$ cat src/rtl/conv_window_scheduler_if.sv
// Handshake bundle between the window scheduler and the config, SRAM fetch,
// register-array and OPU sides.
interface conv_window_scheduler_if #(
  parameter int CW   = 8,
  parameter int BITS = 8
);
  localparam int BW = (BITS > 1) ? $clog2(BITS) : 1;

  logic          start;
  logic [CW-1:0] pic_size;
  logic          padding;
  logic          busy;
  logic          done;
  logic          fetch_vld;
  logic          fetch_rdy;
  logic [CW-1:0] win_x;
  logic [CW-1:0] win_y;
  logic [BW-1:0] win_bit;
  logic          load_done;
  logic          opu_vld;
  logic          opu_rdy;
  logic          opu_last;

  modport master (
    input  start, pic_size, padding, fetch_rdy, load_done, opu_rdy,
    output busy, done, fetch_vld, win_x, win_y, win_bit, opu_vld, opu_last
  );

  modport slave (
    output start, pic_size, padding, fetch_rdy, load_done, opu_rdy,
    input  busy, done, fetch_vld, win_x, win_y, win_bit, opu_vld, opu_last
  );
endinterface

$ cat src/rtl/conv_window_scheduler.sv
// Zig-zag 3x3 window scan over a square bit-serial picture: per window it walks
// every bit-plane through fetch -> register-array load -> OPU presentation.
module conv_window_scheduler #(
  parameter int CW   = 8,
  parameter int BITS = 8
) (
  input  logic sys_clk,
  input  logic sys_rst,
  conv_window_scheduler_if.master bus
);
  localparam int BW = (BITS > 1) ? $clog2(BITS) : 1;

  typedef enum logic [2:0] {IDLE, FETCH, WAIT_LOAD, PRESENT, ADVANCE, FINISH} state_t;

  state_t        state_reg, state_next;
  logic [CW-1:0] w_reg, w_next;
  logic          pad_reg, pad_next;
  logic [CW-1:0] x_reg, x_next;
  logic [CW-1:0] y_reg, y_next;
  logic [BW-1:0] bit_reg, bit_next;
  logic [CW:0]   k_reg, k_next;
  logic [CW-1:0] line_reg, line_next;

  logic [CW+1:0] span;
  logic [CW-1:0] origin;
  logic [CW:0]   lines;
  logic [CW:0]   line_len;
  logic          last_line, single_col, last_in_line, last_bit;

  // Two-column lines hold 2W windows; an odd W leaves a single column at the end.
  assign span         = (CW+2)'(bus.pic_size) + (CW+2)'({bus.padding, 1'b0});
  assign origin       = {CW{pad_reg}};
  assign lines        = ({1'b0, w_reg} + (CW+1)'(1)) >> 1;
  assign last_line    = ({1'b0, line_reg} == lines - (CW+1)'(1));
  assign single_col   = w_reg[0] & last_line;
  assign line_len     = single_col ? {1'b0, w_reg} : {w_reg, 1'b0};
  assign last_in_line = (k_reg == line_len - (CW+1)'(1));
  assign last_bit     = (bit_reg == BW'(BITS - 1));

  assign bus.busy      = (state_reg != IDLE) && (state_reg != FINISH);
  assign bus.done      = (state_reg == FINISH);
  assign bus.fetch_vld = (state_reg == FETCH);
  assign bus.opu_vld   = (state_reg == PRESENT);
  assign bus.opu_last  = (state_reg == PRESENT) && last_bit && last_line && last_in_line;
  assign bus.win_x     = x_reg;
  assign bus.win_y     = y_reg;
  assign bus.win_bit   = bit_reg;

  always_ff @(posedge sys_clk or posedge sys_rst) begin
    if (sys_rst) begin
      state_reg <= IDLE;
      w_reg     <= '0;
      pad_reg   <= 1'b0;
      x_reg     <= '0;
      y_reg     <= '0;
      bit_reg   <= '0;
      k_reg     <= '0;
      line_reg  <= '0;
    end else begin
      state_reg <= state_next;
      w_reg     <= w_next;
      pad_reg   <= pad_next;
      x_reg     <= x_next;
      y_reg     <= y_next;
      bit_reg   <= bit_next;
      k_reg     <= k_next;
      line_reg  <= line_next;
    end
  end

  always_comb begin
    state_next = state_reg;
    w_next     = w_reg;
    pad_next   = pad_reg;
    x_next     = x_reg;
    y_next     = y_reg;
    bit_next   = bit_reg;
    k_next     = k_reg;
    line_next  = line_reg;
    case (state_reg)
      IDLE: begin
        if (bus.start) begin
          pad_next = bus.padding;
          w_next   = CW'(span - (CW+2)'(2));
          if (span < (CW+2)'(3)) begin
            state_next = FINISH;
          end else begin
            x_next     = {CW{bus.padding}};
            y_next     = {CW{bus.padding}};
            bit_next   = '0;
            k_next     = '0;
            line_next  = '0;
            state_next = FETCH;
          end
        end
      end
      FETCH: begin
        // A load_done arriving here belongs to no request and is dropped.
        if (bus.fetch_rdy) state_next = WAIT_LOAD;
      end
      WAIT_LOAD: begin
        if (bus.load_done) state_next = PRESENT;
      end
      PRESENT: begin
        if (bus.opu_rdy) begin
          if (last_bit) begin
            state_next = ADVANCE;
          end else begin
            bit_next   = bit_reg + BW'(1);
            state_next = FETCH;
          end
        end
      end
      ADVANCE: begin
        bit_next = '0;
        if (last_in_line) begin
          if (last_line) begin
            state_next = FINISH;
          end else begin
            line_next  = line_reg + CW'(1);
            k_next     = '0;
            x_next     = origin + CW'({line_next, 1'b0});
            y_next     = origin;
            state_next = FETCH;
          end
        end else begin
          k_next = k_reg + (CW+1)'(1);
          if (single_col) begin
            y_next = y_reg + CW'(1);
          end else begin
            case (k_reg[1:0])
              2'd0:    x_next = x_reg + CW'(1);
              2'd2:    x_next = x_reg - CW'(1);
              default: y_next = y_reg + CW'(1);
            endcase
          end
          state_next = FETCH;
        end
      end
      FINISH: state_next = IDLE;
      default: state_next = IDLE;
    endcase
  end
endmodule

$ cat src/flat_wrapper.sv
// flat-port wrapper written by rule: the top's interface ports become plain ports
module conv_window_scheduler_flat 
#(
  parameter int CW   = 8,
  parameter int BITS = 8
)
  (sys_clk, sys_rst, bus_start, bus_pic_size, bus_padding, bus_fetch_rdy, bus_load_done, bus_opu_rdy, bus_busy, bus_done, bus_fetch_vld, bus_win_x, bus_win_y, bus_win_bit, bus_opu_vld, bus_opu_last);
  conv_window_scheduler_if #(.CW(CW), .BITS(BITS)) bus_i ();
  input  logic sys_clk;
  input  logic sys_rst;
  input wire logic [$bits(bus_i.start)-1:0] bus_start;
  input wire logic [$bits(bus_i.pic_size)-1:0] bus_pic_size;
  input wire logic [$bits(bus_i.padding)-1:0] bus_padding;
  input wire logic [$bits(bus_i.fetch_rdy)-1:0] bus_fetch_rdy;
  input wire logic [$bits(bus_i.load_done)-1:0] bus_load_done;
  input wire logic [$bits(bus_i.opu_rdy)-1:0] bus_opu_rdy;
  output wire logic [$bits(bus_i.busy)-1:0] bus_busy;
  output wire logic [$bits(bus_i.done)-1:0] bus_done;
  output wire logic [$bits(bus_i.fetch_vld)-1:0] bus_fetch_vld;
  output wire logic [$bits(bus_i.win_x)-1:0] bus_win_x;
  output wire logic [$bits(bus_i.win_y)-1:0] bus_win_y;
  output wire logic [$bits(bus_i.win_bit)-1:0] bus_win_bit;
  output wire logic [$bits(bus_i.opu_vld)-1:0] bus_opu_vld;
  output wire logic [$bits(bus_i.opu_last)-1:0] bus_opu_last;
  assign bus_i.start = bus_start;
  assign bus_i.pic_size = bus_pic_size;
  assign bus_i.padding = bus_padding;
  assign bus_i.fetch_rdy = bus_fetch_rdy;
  assign bus_i.load_done = bus_load_done;
  assign bus_i.opu_rdy = bus_opu_rdy;
  assign bus_busy = bus_i.busy;
  assign bus_done = bus_i.done;
  assign bus_fetch_vld = bus_i.fetch_vld;
  assign bus_win_x = bus_i.win_x;
  assign bus_win_y = bus_i.win_y;
  assign bus_win_bit = bus_i.win_bit;
  assign bus_opu_vld = bus_i.opu_vld;
  assign bus_opu_last = bus_i.opu_last;
  conv_window_scheduler #(.CW(CW), .BITS(BITS)) u_core (.sys_clk(sys_clk), .sys_rst(sys_rst), .bus(bus_i));
endmodule
$ cat config.mk
export PLATFORM = ihp-sg13g2
export DESIGN_NAME = conv_window_scheduler_flat
export DESIGN_NICKNAME = d
export VERILOG_FILES = /design/src/rtl/conv_window_scheduler_if.sv /design/src/rtl/conv_window_scheduler.sv /design/src/flat_wrapper.sv
export SDC_FILE = /design/constraint.sdc
export NUM_CORES = 1
export LEC_CHECK = 0
export BUFFER_PORTS_ARGS = -buffer_cell sg13g2_buf_1
export CORE_MARGIN = 17
export CORE_UTILIZATION = 55
export DETAILED_ROUTE_END_ITERATION = 10
export PLACE_DENSITY = 0.86
export SLEW_MARGIN = 10
export SYNTH_ARGS = -nofsm -noshare
export SYNTH_HDL_FRONTEND = slang
export SYNTH_SLANG_ARGS = --single-unit
$ cat constraint.sdc
create_clock -name sys_clk -period 3.2 [get_ports sys_clk]
set_input_delay 0.16 -clock sys_clk [delete_from_list [all_inputs] [get_ports sys_clk]]
set_output_delay 0.16 -clock sys_clk [all_outputs]
set_load 0.1 [all_outputs]
==> results of run 1 <==
layer usage:
metal / up-vias / part of all wire (%) / wire length [um]
Metal5: - / 0 / 0
Metal4: 0 / 6.5 / 852
Metal3: 159 / 42 / 5550
Metal2: 1712 / 51 / 6760
Metal1: 1873 / - / -
cells by family (layout without fill, tap and decap cells):
logic type | after synthesis | after routing | share of synthesized area (%)
and+or+nand+nor | 220 | 220 | 28.4
AOI/OAI and AO/OA | 106 | 106 | 15.2
xor gates and xnor gates | 41 | 41 | 8.28
muxes | 20 | 20 | 5.35
buffers and inverters | 83 | 109 | 10.0
DFF | 48 | 48 | 32.7
worst reg2reg max path: cells and delay by family (launching register included):
kind            cells  stage delay, ns
flops               1            0.19
compound gates      4            0.78
mux                 1            0.23
buf+inv             1            0.17
simple gates        5            1.30
placed cells by master, fill, tap and decap left out, types with 8 or more instances in the layout:
cell      synthesis  final
nor2b_1          14     14
a22oi_1          12     12
nor4_1           10     10
nand3b_1          8      8
mux2_1           18     18
inv_1            35     35
xor2_1           11     11
nand3_1          10     10
nand4_1          11     11
o21ai_1          38     38
buf_1            26     64
xnor2_1          30     30
and3_1           10     10
a221oi_1         12     12
and2_1           14     14
a21oi_1          33     33
buf_4             9      9
nor3_1           16     16
nor2_1           40     40
nand2b_1         12     12
dfrbpq_1         48     48
nand2_1          48     48
where the power goes:
part | switching (uW) | internal, uW
registers | 161 | 1060
logic | 936 | 422
clock network | 129 | 103
metrics by stage:
stage,std cells,setup slack [ns],hold WS [ns]
floorplan,518,1.13,0.268
global placement,535,0.703,0.274
detailed placement,535,0.503,0.276
CTS,544,0.320,0.110
global route,544,0.123,0.114
finish,544,0.289,0.134
final cells by class:
class / count / area [um^2] / share of cell area (%)
sequential: 48 / 2350 / 32.4
inverter: 36 / 198 / 2.72
multi-input combinational: 387 / 4120 / 56.7
timing repair buffer: 64 / 464 / 6.40
clock buffer: 9 / 131 / 1.80
worst paths after layout:
check	from	slack, ns	cells after the start	end
max in group asynchronous	sys_rst	2.25	5	u_core.w_reg[6]$_DFFE_PP0P_
min reg2reg	u_core.w_reg[1]$_DFFE_PP0P_	0.29	2	u_core.w_reg[1]$_DFFE_PP0P_
min in group asynchronous	sys_rst	0.23	2	u_core.bus.win_y[0]$_DFFE_PP0P_
max reg2reg	u_core.w_reg[1]$_DFFE_PP0P_	0.42	11	u_core.bus.win_y[7]$_DFFE_PP0P_
min	bus_pic_size[3]	0.13	3	u_core.w_reg[3]$_DFFE_PP0P_
max	u_core.w_reg[1]$_DFFE_PP0P_	0.29	10	bus_opu_last
==> flow_summary.yaml, run 1 <==
clock_network:
  cts_tree: "built"
  cts_num_sinks: 48
  htreeDepth: 3
  clock-root-buffer: "buf_4"
  cts_setup_buffers: 0
  clock_latency_ns: 0.23
  cts.clk_slew.worst_paths_ns: 0.04
  postCtsHoldBufs: 0
  numCtsBuffers: 9
  clock_path_buffers: 2
  cts_resized: 0
logic_synthesis:
  yosysSeqAreaShare_pct: 32.7
  syn_inst: 518
  yosys.area.top_type: "dfrbpq_1"
  avgSynthCellArea_um2: 13.9
  synth_top_area_share_pct: 32.7
  synth-main-ff-cell: "dfrbpq_1"
  ys_seq_elements: 48
  synth.cell_area_mm2: 0.00719
  synth.top_cells.by_count: "dfrbpq_1, nand2_1, nor2_1"
  synthTopCellsByArea: "dfrbpq_1, xnor2_1, nand2_1"
  synth_nets: 533
  ys_warn_count: 1
  synth.distinct_cells: 36
layout:
  syn_to_final_growth_pct: 1.01
  utilization_pct: 58.2
  antenna_cells: 0
  drive_gt1_share_pct: 3.31
  finalNetCount: 561
  post-route-cell-area_mm2: 0.00726
  fillers: 700
  largest_register_ffs: 9
detailed_routing:
  drc: 0
  drt_wl_total_um: 13200
  first_iter_violations: 280
  num_vias: 3744
  drt-vias-per-instance: 6.88
  drt-pass1-iter-count: 4
  wire_per_inst_um: 24.2
  drtAntennaViolNets: 0
critical_path:
  cp-start-kind: "flip-flop"
  path_class: "flip-flop to output pin"
  worstPathMaxFanout: 8
  cp.required_ns: 3.04
  cp_cell_sequence: "buf_1 > nor2b_1 > a21oi_2 > a221oi_1 > nand3_1 > mux2_1 > xnor2_1 > mux2_1 > and4_1 > buf_1"
  crit_buf_inv: 2
  end_kind: "output pin"
  worst_ep_arrival_time_ns: 2.75
  critical-path-max-stage-delay_ns: 0.43
  critical-path-slowest-cell: "nand3_1"
  crit_family: "simple AND/OR/NAND/NOR gates"
global_routing:
  busiest_layer: "Metal2"
  antenna_found_initial: 0
  grt_max_degree: 9
  grt_pass1_wl_um: 21200
  grtUsageTotal_pct: 8.24
  use_metal2_pct: 21.4
  globalRouteOverflowTotal: 0
  grtUsagemetal3_pct: 12.2
  grt_pass1_vias: 3529
  grt_use_metal4_pct: 0.440
outcome:
  status: "finished, final reports clean"
floorplanning:
  std_cell_rows: 29
  initial_utilization_pct: 57.6
  die_w_um: 148
  tap_cells: 0
  dieArea_mm2: 0.0220
  die-height_um: 148
  io_pins: 39
  coreArea_mm2: 0.0125
timing:
  setup_tns_ns: 0
  slew_headroom_pct: 76.8
  fmax_mhz: 344
  setup_viol: 0
  rsz0062_at_grt: "no"
  drv_fanout: 0
  fin_crit_sh_pct: 91.0
  worst_slew_pin_slew_ns: 0.581
  fin_skew_ns: 0.00871
  hold_viol_final: 0
  drv_slew: 0
  min_period_ns: 2.91
placement:
  io_buffers: 38
  post_dp_cell_area_mm2: 0.00713
  post-dp-hpwl_um: 10500
  routabilityCongestion: 0.513
power:
  leakagePower_uw: 0.353
  total_power_uw: 2810
  power_density_mw_per_mm2: 387
  ir_drop_v: 0.00530
worst_hold_path:
  hp-class: "input pin to flip-flop"
job:
  max_cap_violations: 0
Note: power is estimated with default switching activity, not from simulation.
==> run 2, diff against run 1 <==
--- a/config.mk
+++ b/config.mk
@@ -5,11 +5,13 @@
 export SDC_FILE = /design/constraint.sdc
 export NUM_CORES = 1
 export LEC_CHECK = 0
+export ABC_AREA = 1
 export BUFFER_PORTS_ARGS = -buffer_cell sg13g2_buf_1
 export CORE_MARGIN = 17
-export CORE_UTILIZATION = 55
+export CORE_UTILIZATION = 45
 export DETAILED_ROUTE_END_ITERATION = 10
-export PLACE_DENSITY = 0.86
+export PLACE_DENSITY = 0.75
+export SKIP_LAST_GASP = 1
 export SLEW_MARGIN = 10
 export SYNTH_ARGS = -nofsm -noshare
 export SYNTH_HDL_FRONTEND = slang
==> run 2 against run 1 <==
Compared with the run above: wire length shrank 0.75%; core utilization down 7.6 points; total power is 5.5% higher; global-route usage down 1.2 points; die area grew 15%; register-to-register slack got worse by 0.21 ns; critical path depth rose by 14.
==> flow_summary.yaml, run 2 <==
outcome:
  status: "finished, final reports clean"
critical_path:
  worstPathMaxFanout: 8
  crit_family: "simple AND/OR/NAND/NOR gates"
  cp.required_ns: 3.04
  critical-path-max-stage-delay_ns: 0.22
  worst_ep_arrival_time_ns: 2.90
  cp_cell_sequence: "nand2_2 > buf_1 > nor3_2 > nor2_1 > nor2_2 > nand2_2 > nor2_2 > nand2_2 > xnor2_1 > xnor2_1 > nand3_1 > buf_4 > buf_1 > xnor2_1 > nand2_1 > nor2_1 > nand2_1 > nor2b_2 > nand2_2 > nor2b_1 > nand3_1 > buf_2 > nor3_2 > buf_8"
  path_class: "flip-flop to output pin"
  critical-path-slowest-cell: "dfrbpq_2"
  crit_buf_inv: 5
  cp-start-kind: "flip-flop"
  critical_path.most_common_cell: "nand2_2"
  end_kind: "output pin"
logic_synthesis:
  synthTopCellsByArea: "dfrbpq_1, nand2_1, xnor2_1"
  avgSynthCellArea_um2: 11.9
  synth.cell_area_mm2: 0.00701
  synthMostInstantiatedCell: "nand2_1"
  yosys.area.top_type: "dfrbpq_1"
  synth_nets: 606
  ys_warn_count: 1
  syn_inst: 591
  synth.distinct_cells: 26
  ys_seq_elements: 48
  yosysSeqAreaShare_pct: 33.5
  synth-main-ff-cell: "dfrbpq_1"
  synth_top_area_share_pct: 33.5
  synth.top_cells.by_count: "nand2_1, inv_1, nand3_1"
global_routing:
  grt_pass1_vias: 3683
  globalRouteOverflowTotal: 0
  grt_max_degree: 9
  grtUsageTotal_pct: 7.08
  grt_pass1_wl_um: 21600
  antenna_found_initial: 0
timing:
  setup_tns_ns: 0
  min_period_ns: 3.06
  hold_viol_final: 0
  setup_viol: 0
  drv_fanout: 0
  worst_slew_pin_slew_ns: 0.431
  rsz0062_at_grt: "yes"
  fin_crit_sh_pct: 95.5
  fmax_mhz: 327
  slew_headroom_pct: 82.8
  drv_slew: 0
  fin_skew_ns: 0.00921
power:
  clkPwrFrac_pct: 8.0
  ir_drop_v: 0.0112
  leakagePower_uw: 0.487
  total_power_uw: 2970
  switching_share_pct: 45.3
  power_density_mw_per_mm2: 390
  comb_power_share_pct: 51.8
  p_int_uw: 1620
  seqPwrFrac_pct: 40.2
  p_sw_uw: 1340
clock_network:
  htreeDepth: 3
  clock-root-buffer: "buf_4"
  numCtsBuffers: 9
  cts_tree: "built"
  clock_path_buffers: 2
  cts.clk_slew.worst_paths_ns: 0.04
  cts_num_sinks: 48
  clock_latency_ns: 0.24
detailed_routing:
  drtAntennaViolNets: 0
  drt_wl_total_um: 13100
  drt-vias-per-instance: 5.79
  dr_wl_metal3_um: 5490
  drt-pass1-iter-count: 4
  drc: 0
  wl_metal4_um: 638
  wire_per_inst_um: 19.7
  wl_metal2_um: 6930
  first_iter_violations: 325
  num_vias: 3832
floorplanning:
  std_cell_rows: 32
  initial_utilization_pct: 46.6
  dieArea_mm2: 0.0252
  coreArea_mm2: 0.0150
  die-height_um: 159
  io_pins: 39
  tap_cells: 0
  die_w_um: 159
layout:
  drive_gt1_share_pct: 8.31
  layout_commonest_cell: "nand2_1"
  finalNetCount: 679
  syn_to_final_growth_pct: 8.51
  final_cell_mix: "nand2_1, buf_1, inv_1"
  antenna_cells: 0
  largest_register_ffs: 9
  fillers: 939
job:
  max_cap_violations: 0
worst_hold_path:
  hp-class: "input pin to flip-flop"
placement:
  routabilityCongestion: 0.515
  io_buffers: 38
  post-dp-hpwl_um: 10300
run 2: cell count changes after synthesis, sizes merged, moves of 11 or more:
cell	delta
nand2	+118
nand3	+47
inv	+37
buf	-27
nor2	+20
mux2	-19
a221oi	-12
a21oi	-11
and2	-11
run 2: layout make-up:
cell class	instances	area (um^2)	share of cell area (%)
clock buffer	9	131	1.72
inverter	73	408	5.36
multi-input combinational	450	4080	53.6
sequential	48	2360	31.0
timing repair buffer	82	639	8.39
run 2: cell families after synthesis:
logic type,Yosys count,share of synthesized area (%)
AO/OA/AOI/OAI,61,7.99
buffers and inverters,93,9.03
AND/OR/NAND/NOR,346,40.5
flip-flops,48,33.5
XOR/XNOR,43,8.90
run 2: per-stage QoR:
step           hold slack [ns]  utilization, %  setup WS, ns  instances  area, um^2
2_1_floorplan            0.272               -         0.287        591        7020
5_1_grt                 0.0982            50.6       -0.0964        662        7610
3_5_place_dp             0.299            48.4         0.139        637        7280
3_3_place_gp             0.297            48.4         0.268        637        7280
6_report                 0.124            50.6         0.143        662        7610
4_1_cts                  0.111            49.3        0.0161        646        7410
run 2: per-layer routing:
metal,part of all wire [%],GRT usage (%),vias to the layer above
Metal2,53,18.8,1649
Metal5,0,0,-
Metal1,-,-,2066
Metal4,4.9,0.0713,0
Metal3,42,10.5,117
run 2: path summary, 6_finish.rpt:
| check | start | endpoint | slack, ns | cells past startpoint |
|---|---|---|---|---|
| max | u_core.w_reg[0]$_DFFE_PP0P_ | bus_opu_last | 0.14 | 24 |
| min | bus_pic_size[0] | u_core.w_reg[0]$_DFFE_PP0P_ | 0.12 | 3 |
| max reg2reg | u_core.w_reg[0]$_DFFE_PP0P_ | u_core.line_reg[6]$_DFFE_PP0P_ | 0.21 | 28 |
| min reg2reg | u_core.line_reg[2]$_DFFE_PP0P_ | u_core.line_reg[2]$_DFFE_PP0P_ | 0.32 | 2 |
| max in group asynchronous | sys_rst | u_core.k_reg[8]$_DFFE_PP0P_ | 2.11 | 5 |
| min in group asynchronous | sys_rst | u_core.bus.win_y[4]$_DFFE_PP0P_ | 0.28 | 2 |
run 2: what timing repair did:
| action | in CTS | in global routing |
|---|---|---|
| setup buffers | 0 | 16 |
| endpoints found under the setup margin | 0 | 34 |
| resized for setup | 0 | 21 |
| hold buffers | 0 | 0 |
run 2: power by group through the flow:
stage,clock network (uW),logic (uW),registers [uW]
floorplan,0,896,1530
global placement,0,1430,1200
detailed placement,0,1460,1200
CTS,242,1460,1190
global route,267,1670,1220
finish,236,1540,1190
run 2: worst register-to-register path: cells and delay by family (launching register included):
kind | cells | stage delay, ns
simple gates | 19 | 1.67
xor+xnor | 3 | 0.38
flops | 1 | 0.22
buf+inv | 5 | 0.54
compound gates | 1 | 0.05
==> run 3, diff against run 2 <==
--- a/config.mk
+++ b/config.mk
@@ -10,7 +10,8 @@
 export CORE_MARGIN = 17
 export CORE_UTILIZATION = 45
 export DETAILED_ROUTE_END_ITERATION = 10
-export PLACE_DENSITY = 0.75
+export PLACE_DENSITY = 0.66
+export RECOVER_POWER = 50
 export SKIP_LAST_GASP = 1
 export SLEW_MARGIN = 10
 export SYNTH_ARGS = -nofsm -noshare
==> constraint.sdc (replaced) <==
create_clock -name sys_clk -period 2.6 [get_ports sys_clk]
set_input_delay 0.13 -clock sys_clk [delete_from_list [all_inputs] [get_ports sys_clk]]
set_output_delay 0.13 -clock sys_clk [all_outputs]
set_load 0.1 [all_outputs]
==> run 3 against run 2 <==
Compared with the run above: the run now ends with setup timing unresolved; combinational power increased by 48%; hold slack got worse by 0.026 ns; largest power group unchanged; register-to-register slack got worse by 0.57 ns; via count increased by 5.1%; clock skew increased by 0.0051 ns.
==> flow_summary.yaml, run 3 (same netlist as run 2, synthesis figures left out) <==
clock_network:
  cts_num_sinks: 48
  numCtsBuffers: 9
  clock_latency_ns: 0.24
  clock-root-buffer: "buf_4"
  cts.clk_slew.worst_paths_ns: 0.05
  htreeDepth: 3
  clock_path_buffers: 2
  cts_tree: "built"
  postCtsHoldBufs: 0
timing:
  fmax_mhz: 338
  rsz0062_at_grt: "yes"
  drv_fanout: 0
  hold_viol_final: 0
  fin_ws_ns: -0.356
  drv_slew: 0
  min_period_ns: 2.96
  slew_headroom_pct: 82.9
  setup_viol: 35
  fin_crit_sh_pct: 114
  whs_ns: 0.0981
  fin_skew_ns: 0.0143
  worst_slew_pin_slew_ns: 0.430
critical_path:
  cp.required_ns: 2.71
  critical-path-max-stage-delay_ns: 0.20
  worstPathMaxFanout: 8
  worst_ep_arrival_time_ns: 3.07
  critical-path-slowest-cell: "dfrbpq_2"
  cp-start-kind: "flip-flop"
  path_class: "flip-flop to flip-flop"
  critPathLaunch: "u_core.w_reg[1]$_DFFE_PP0P_"
  end_kind: "flip-flop"
  r2r_start: "u_core.w_reg[1]$_DFFE_PP0P_"
  critical_path.most_common_cell: "nand2_2"
global_routing:
  grt_max_degree: 9
  grt_pass1_vias: 3957
  antenna_found_initial: 0
  globalRouteOverflowTotal: 0
  grtUsageTotal_pct: 7.43
  grt_pass1_wl_um: 22800
detailed_routing:
  first_iter_violations: 223
  drtAntennaViolNets: 0
  drt-vias-per-instance: 5.55
  wire_per_inst_um: 18.8
  num_vias: 4027
  drt_wl_total_um: 13700
  drt-pass1-iter-count: 4
  drc: 0
layout:
  finalNetCount: 743
  antenna_cells: 0
  drive_gt1_share_pct: 13.4
  largest_register_ffs: 9
  final_cell_mix: "nand2_1, buf_1, inv_1"
  regArea_mm2: 0.00236
  fillers: 907
  syn_to_final_growth_pct: 19.4
  multi_input_comb_area_mm2: 0.00414
  utilization_pct: 55.7
  layout_commonest_cell: "nand2_1"
floorplanning:
  tap_cells: 0
  std_cell_rows: 32
  coreArea_mm2: 0.0150
  io_pins: 39
  die-height_um: 159
  die_w_um: 159
  dieArea_mm2: 0.0252
  initial_utilization_pct: 46.6
worst_hold_path:
  min_from: "bus_pic_size[0]"
  hp-class: "input pin to flip-flop"
placement:
  io_buffers: 38
  routabilityCongestion: 0.497
  post-dp-hpwl_um: 10700
power:
  power_density_mw_per_mm2: 480
  leakagePower_uw: 0.449
  ir_drop_v: 0.00671
job:
  max_cap_violations: 0
outcome:
  failed_checks: "setup timing"
  status: "finished, violations left"
## run 3: where the power goes
| group | switching [uW] | internal [uW] |
|---|---|---|
| combinational | 1440 | 837 |
| sequential | 141 | 1310 |
| clock | 160 | 127 |
| total | 1750 | 2280 |
## run 3: worst paths after layout
kind                                                         to  slack (ns)  depth (start not counted)
worst max register to register  u_core.bus.win_x[7]$_DFFE_PP0P_       -0.36                         31
worst max-delay path            u_core.bus.win_x[7]$_DFFE_PP0P_       -0.36                         31
max in group asynchronous           u_core.k_reg[3]$_DFFE_PP0P_        1.86                          4
worst min register to register      u_core.k_reg[3]$_DFFE_PP0P_        0.31                          2
min in group asynchronous            u_core.pad_reg$_DFFE_PP0P_        0.22                          2
worst min-delay path                u_core.w_reg[0]$_DFFE_PP0P_         0.1                          3
## run 3: area by class of cell
cell class / count / share of cell area, %
inverter: 73 / 5.00
multi-input combinational: 450 / 49.4
sequential: 48 / 28.1
clock buffer: 9 / 1.56
timing repair buffer: 146 / 15.9
## run 3: metrics by stage
stage	area (um^2)	setup slack, ns	instances	total power [uW]	setup TNS (ns)
finish	8380	-0.356	726	4020	-10.31
global route	8380	-0.657	726	4280	-20.65
CTS	8090	-0.266	712	3860	-4.34
detailed placement	7750	-0.217	687	3480	-5.99
global placement	7750	-0.124	687	3450	-2.74
floorplan	7070	-0.231	591	3000	-1.38
## run 3: repair_timing
item,CTS,global route
pin swaps,23,27
endpoints found under the setup margin,34,35
hold endpoints to repair,0,0
setup buffers,19,16
resized for setup,21,37
## run 3: worst max-delay path, delay by kind of cell (launching register included)
family,cells,cell delay (ns)
xor gates and xnor gates,2,0.20
DFF,1,0.20
and+or+nand+nor,23,1.88
buffers and inverters,6,0.58
## run 3: routing by layer
metal / track usage (%) / routed length, um / vias up
Metal4: 0 / 643 / 0
Metal5: 0 / 0 / -
Metal2: 19.2 / 7150 / 1757
Metal3: 11.4 / 5870 / 85
Metal1: - / - / 2185
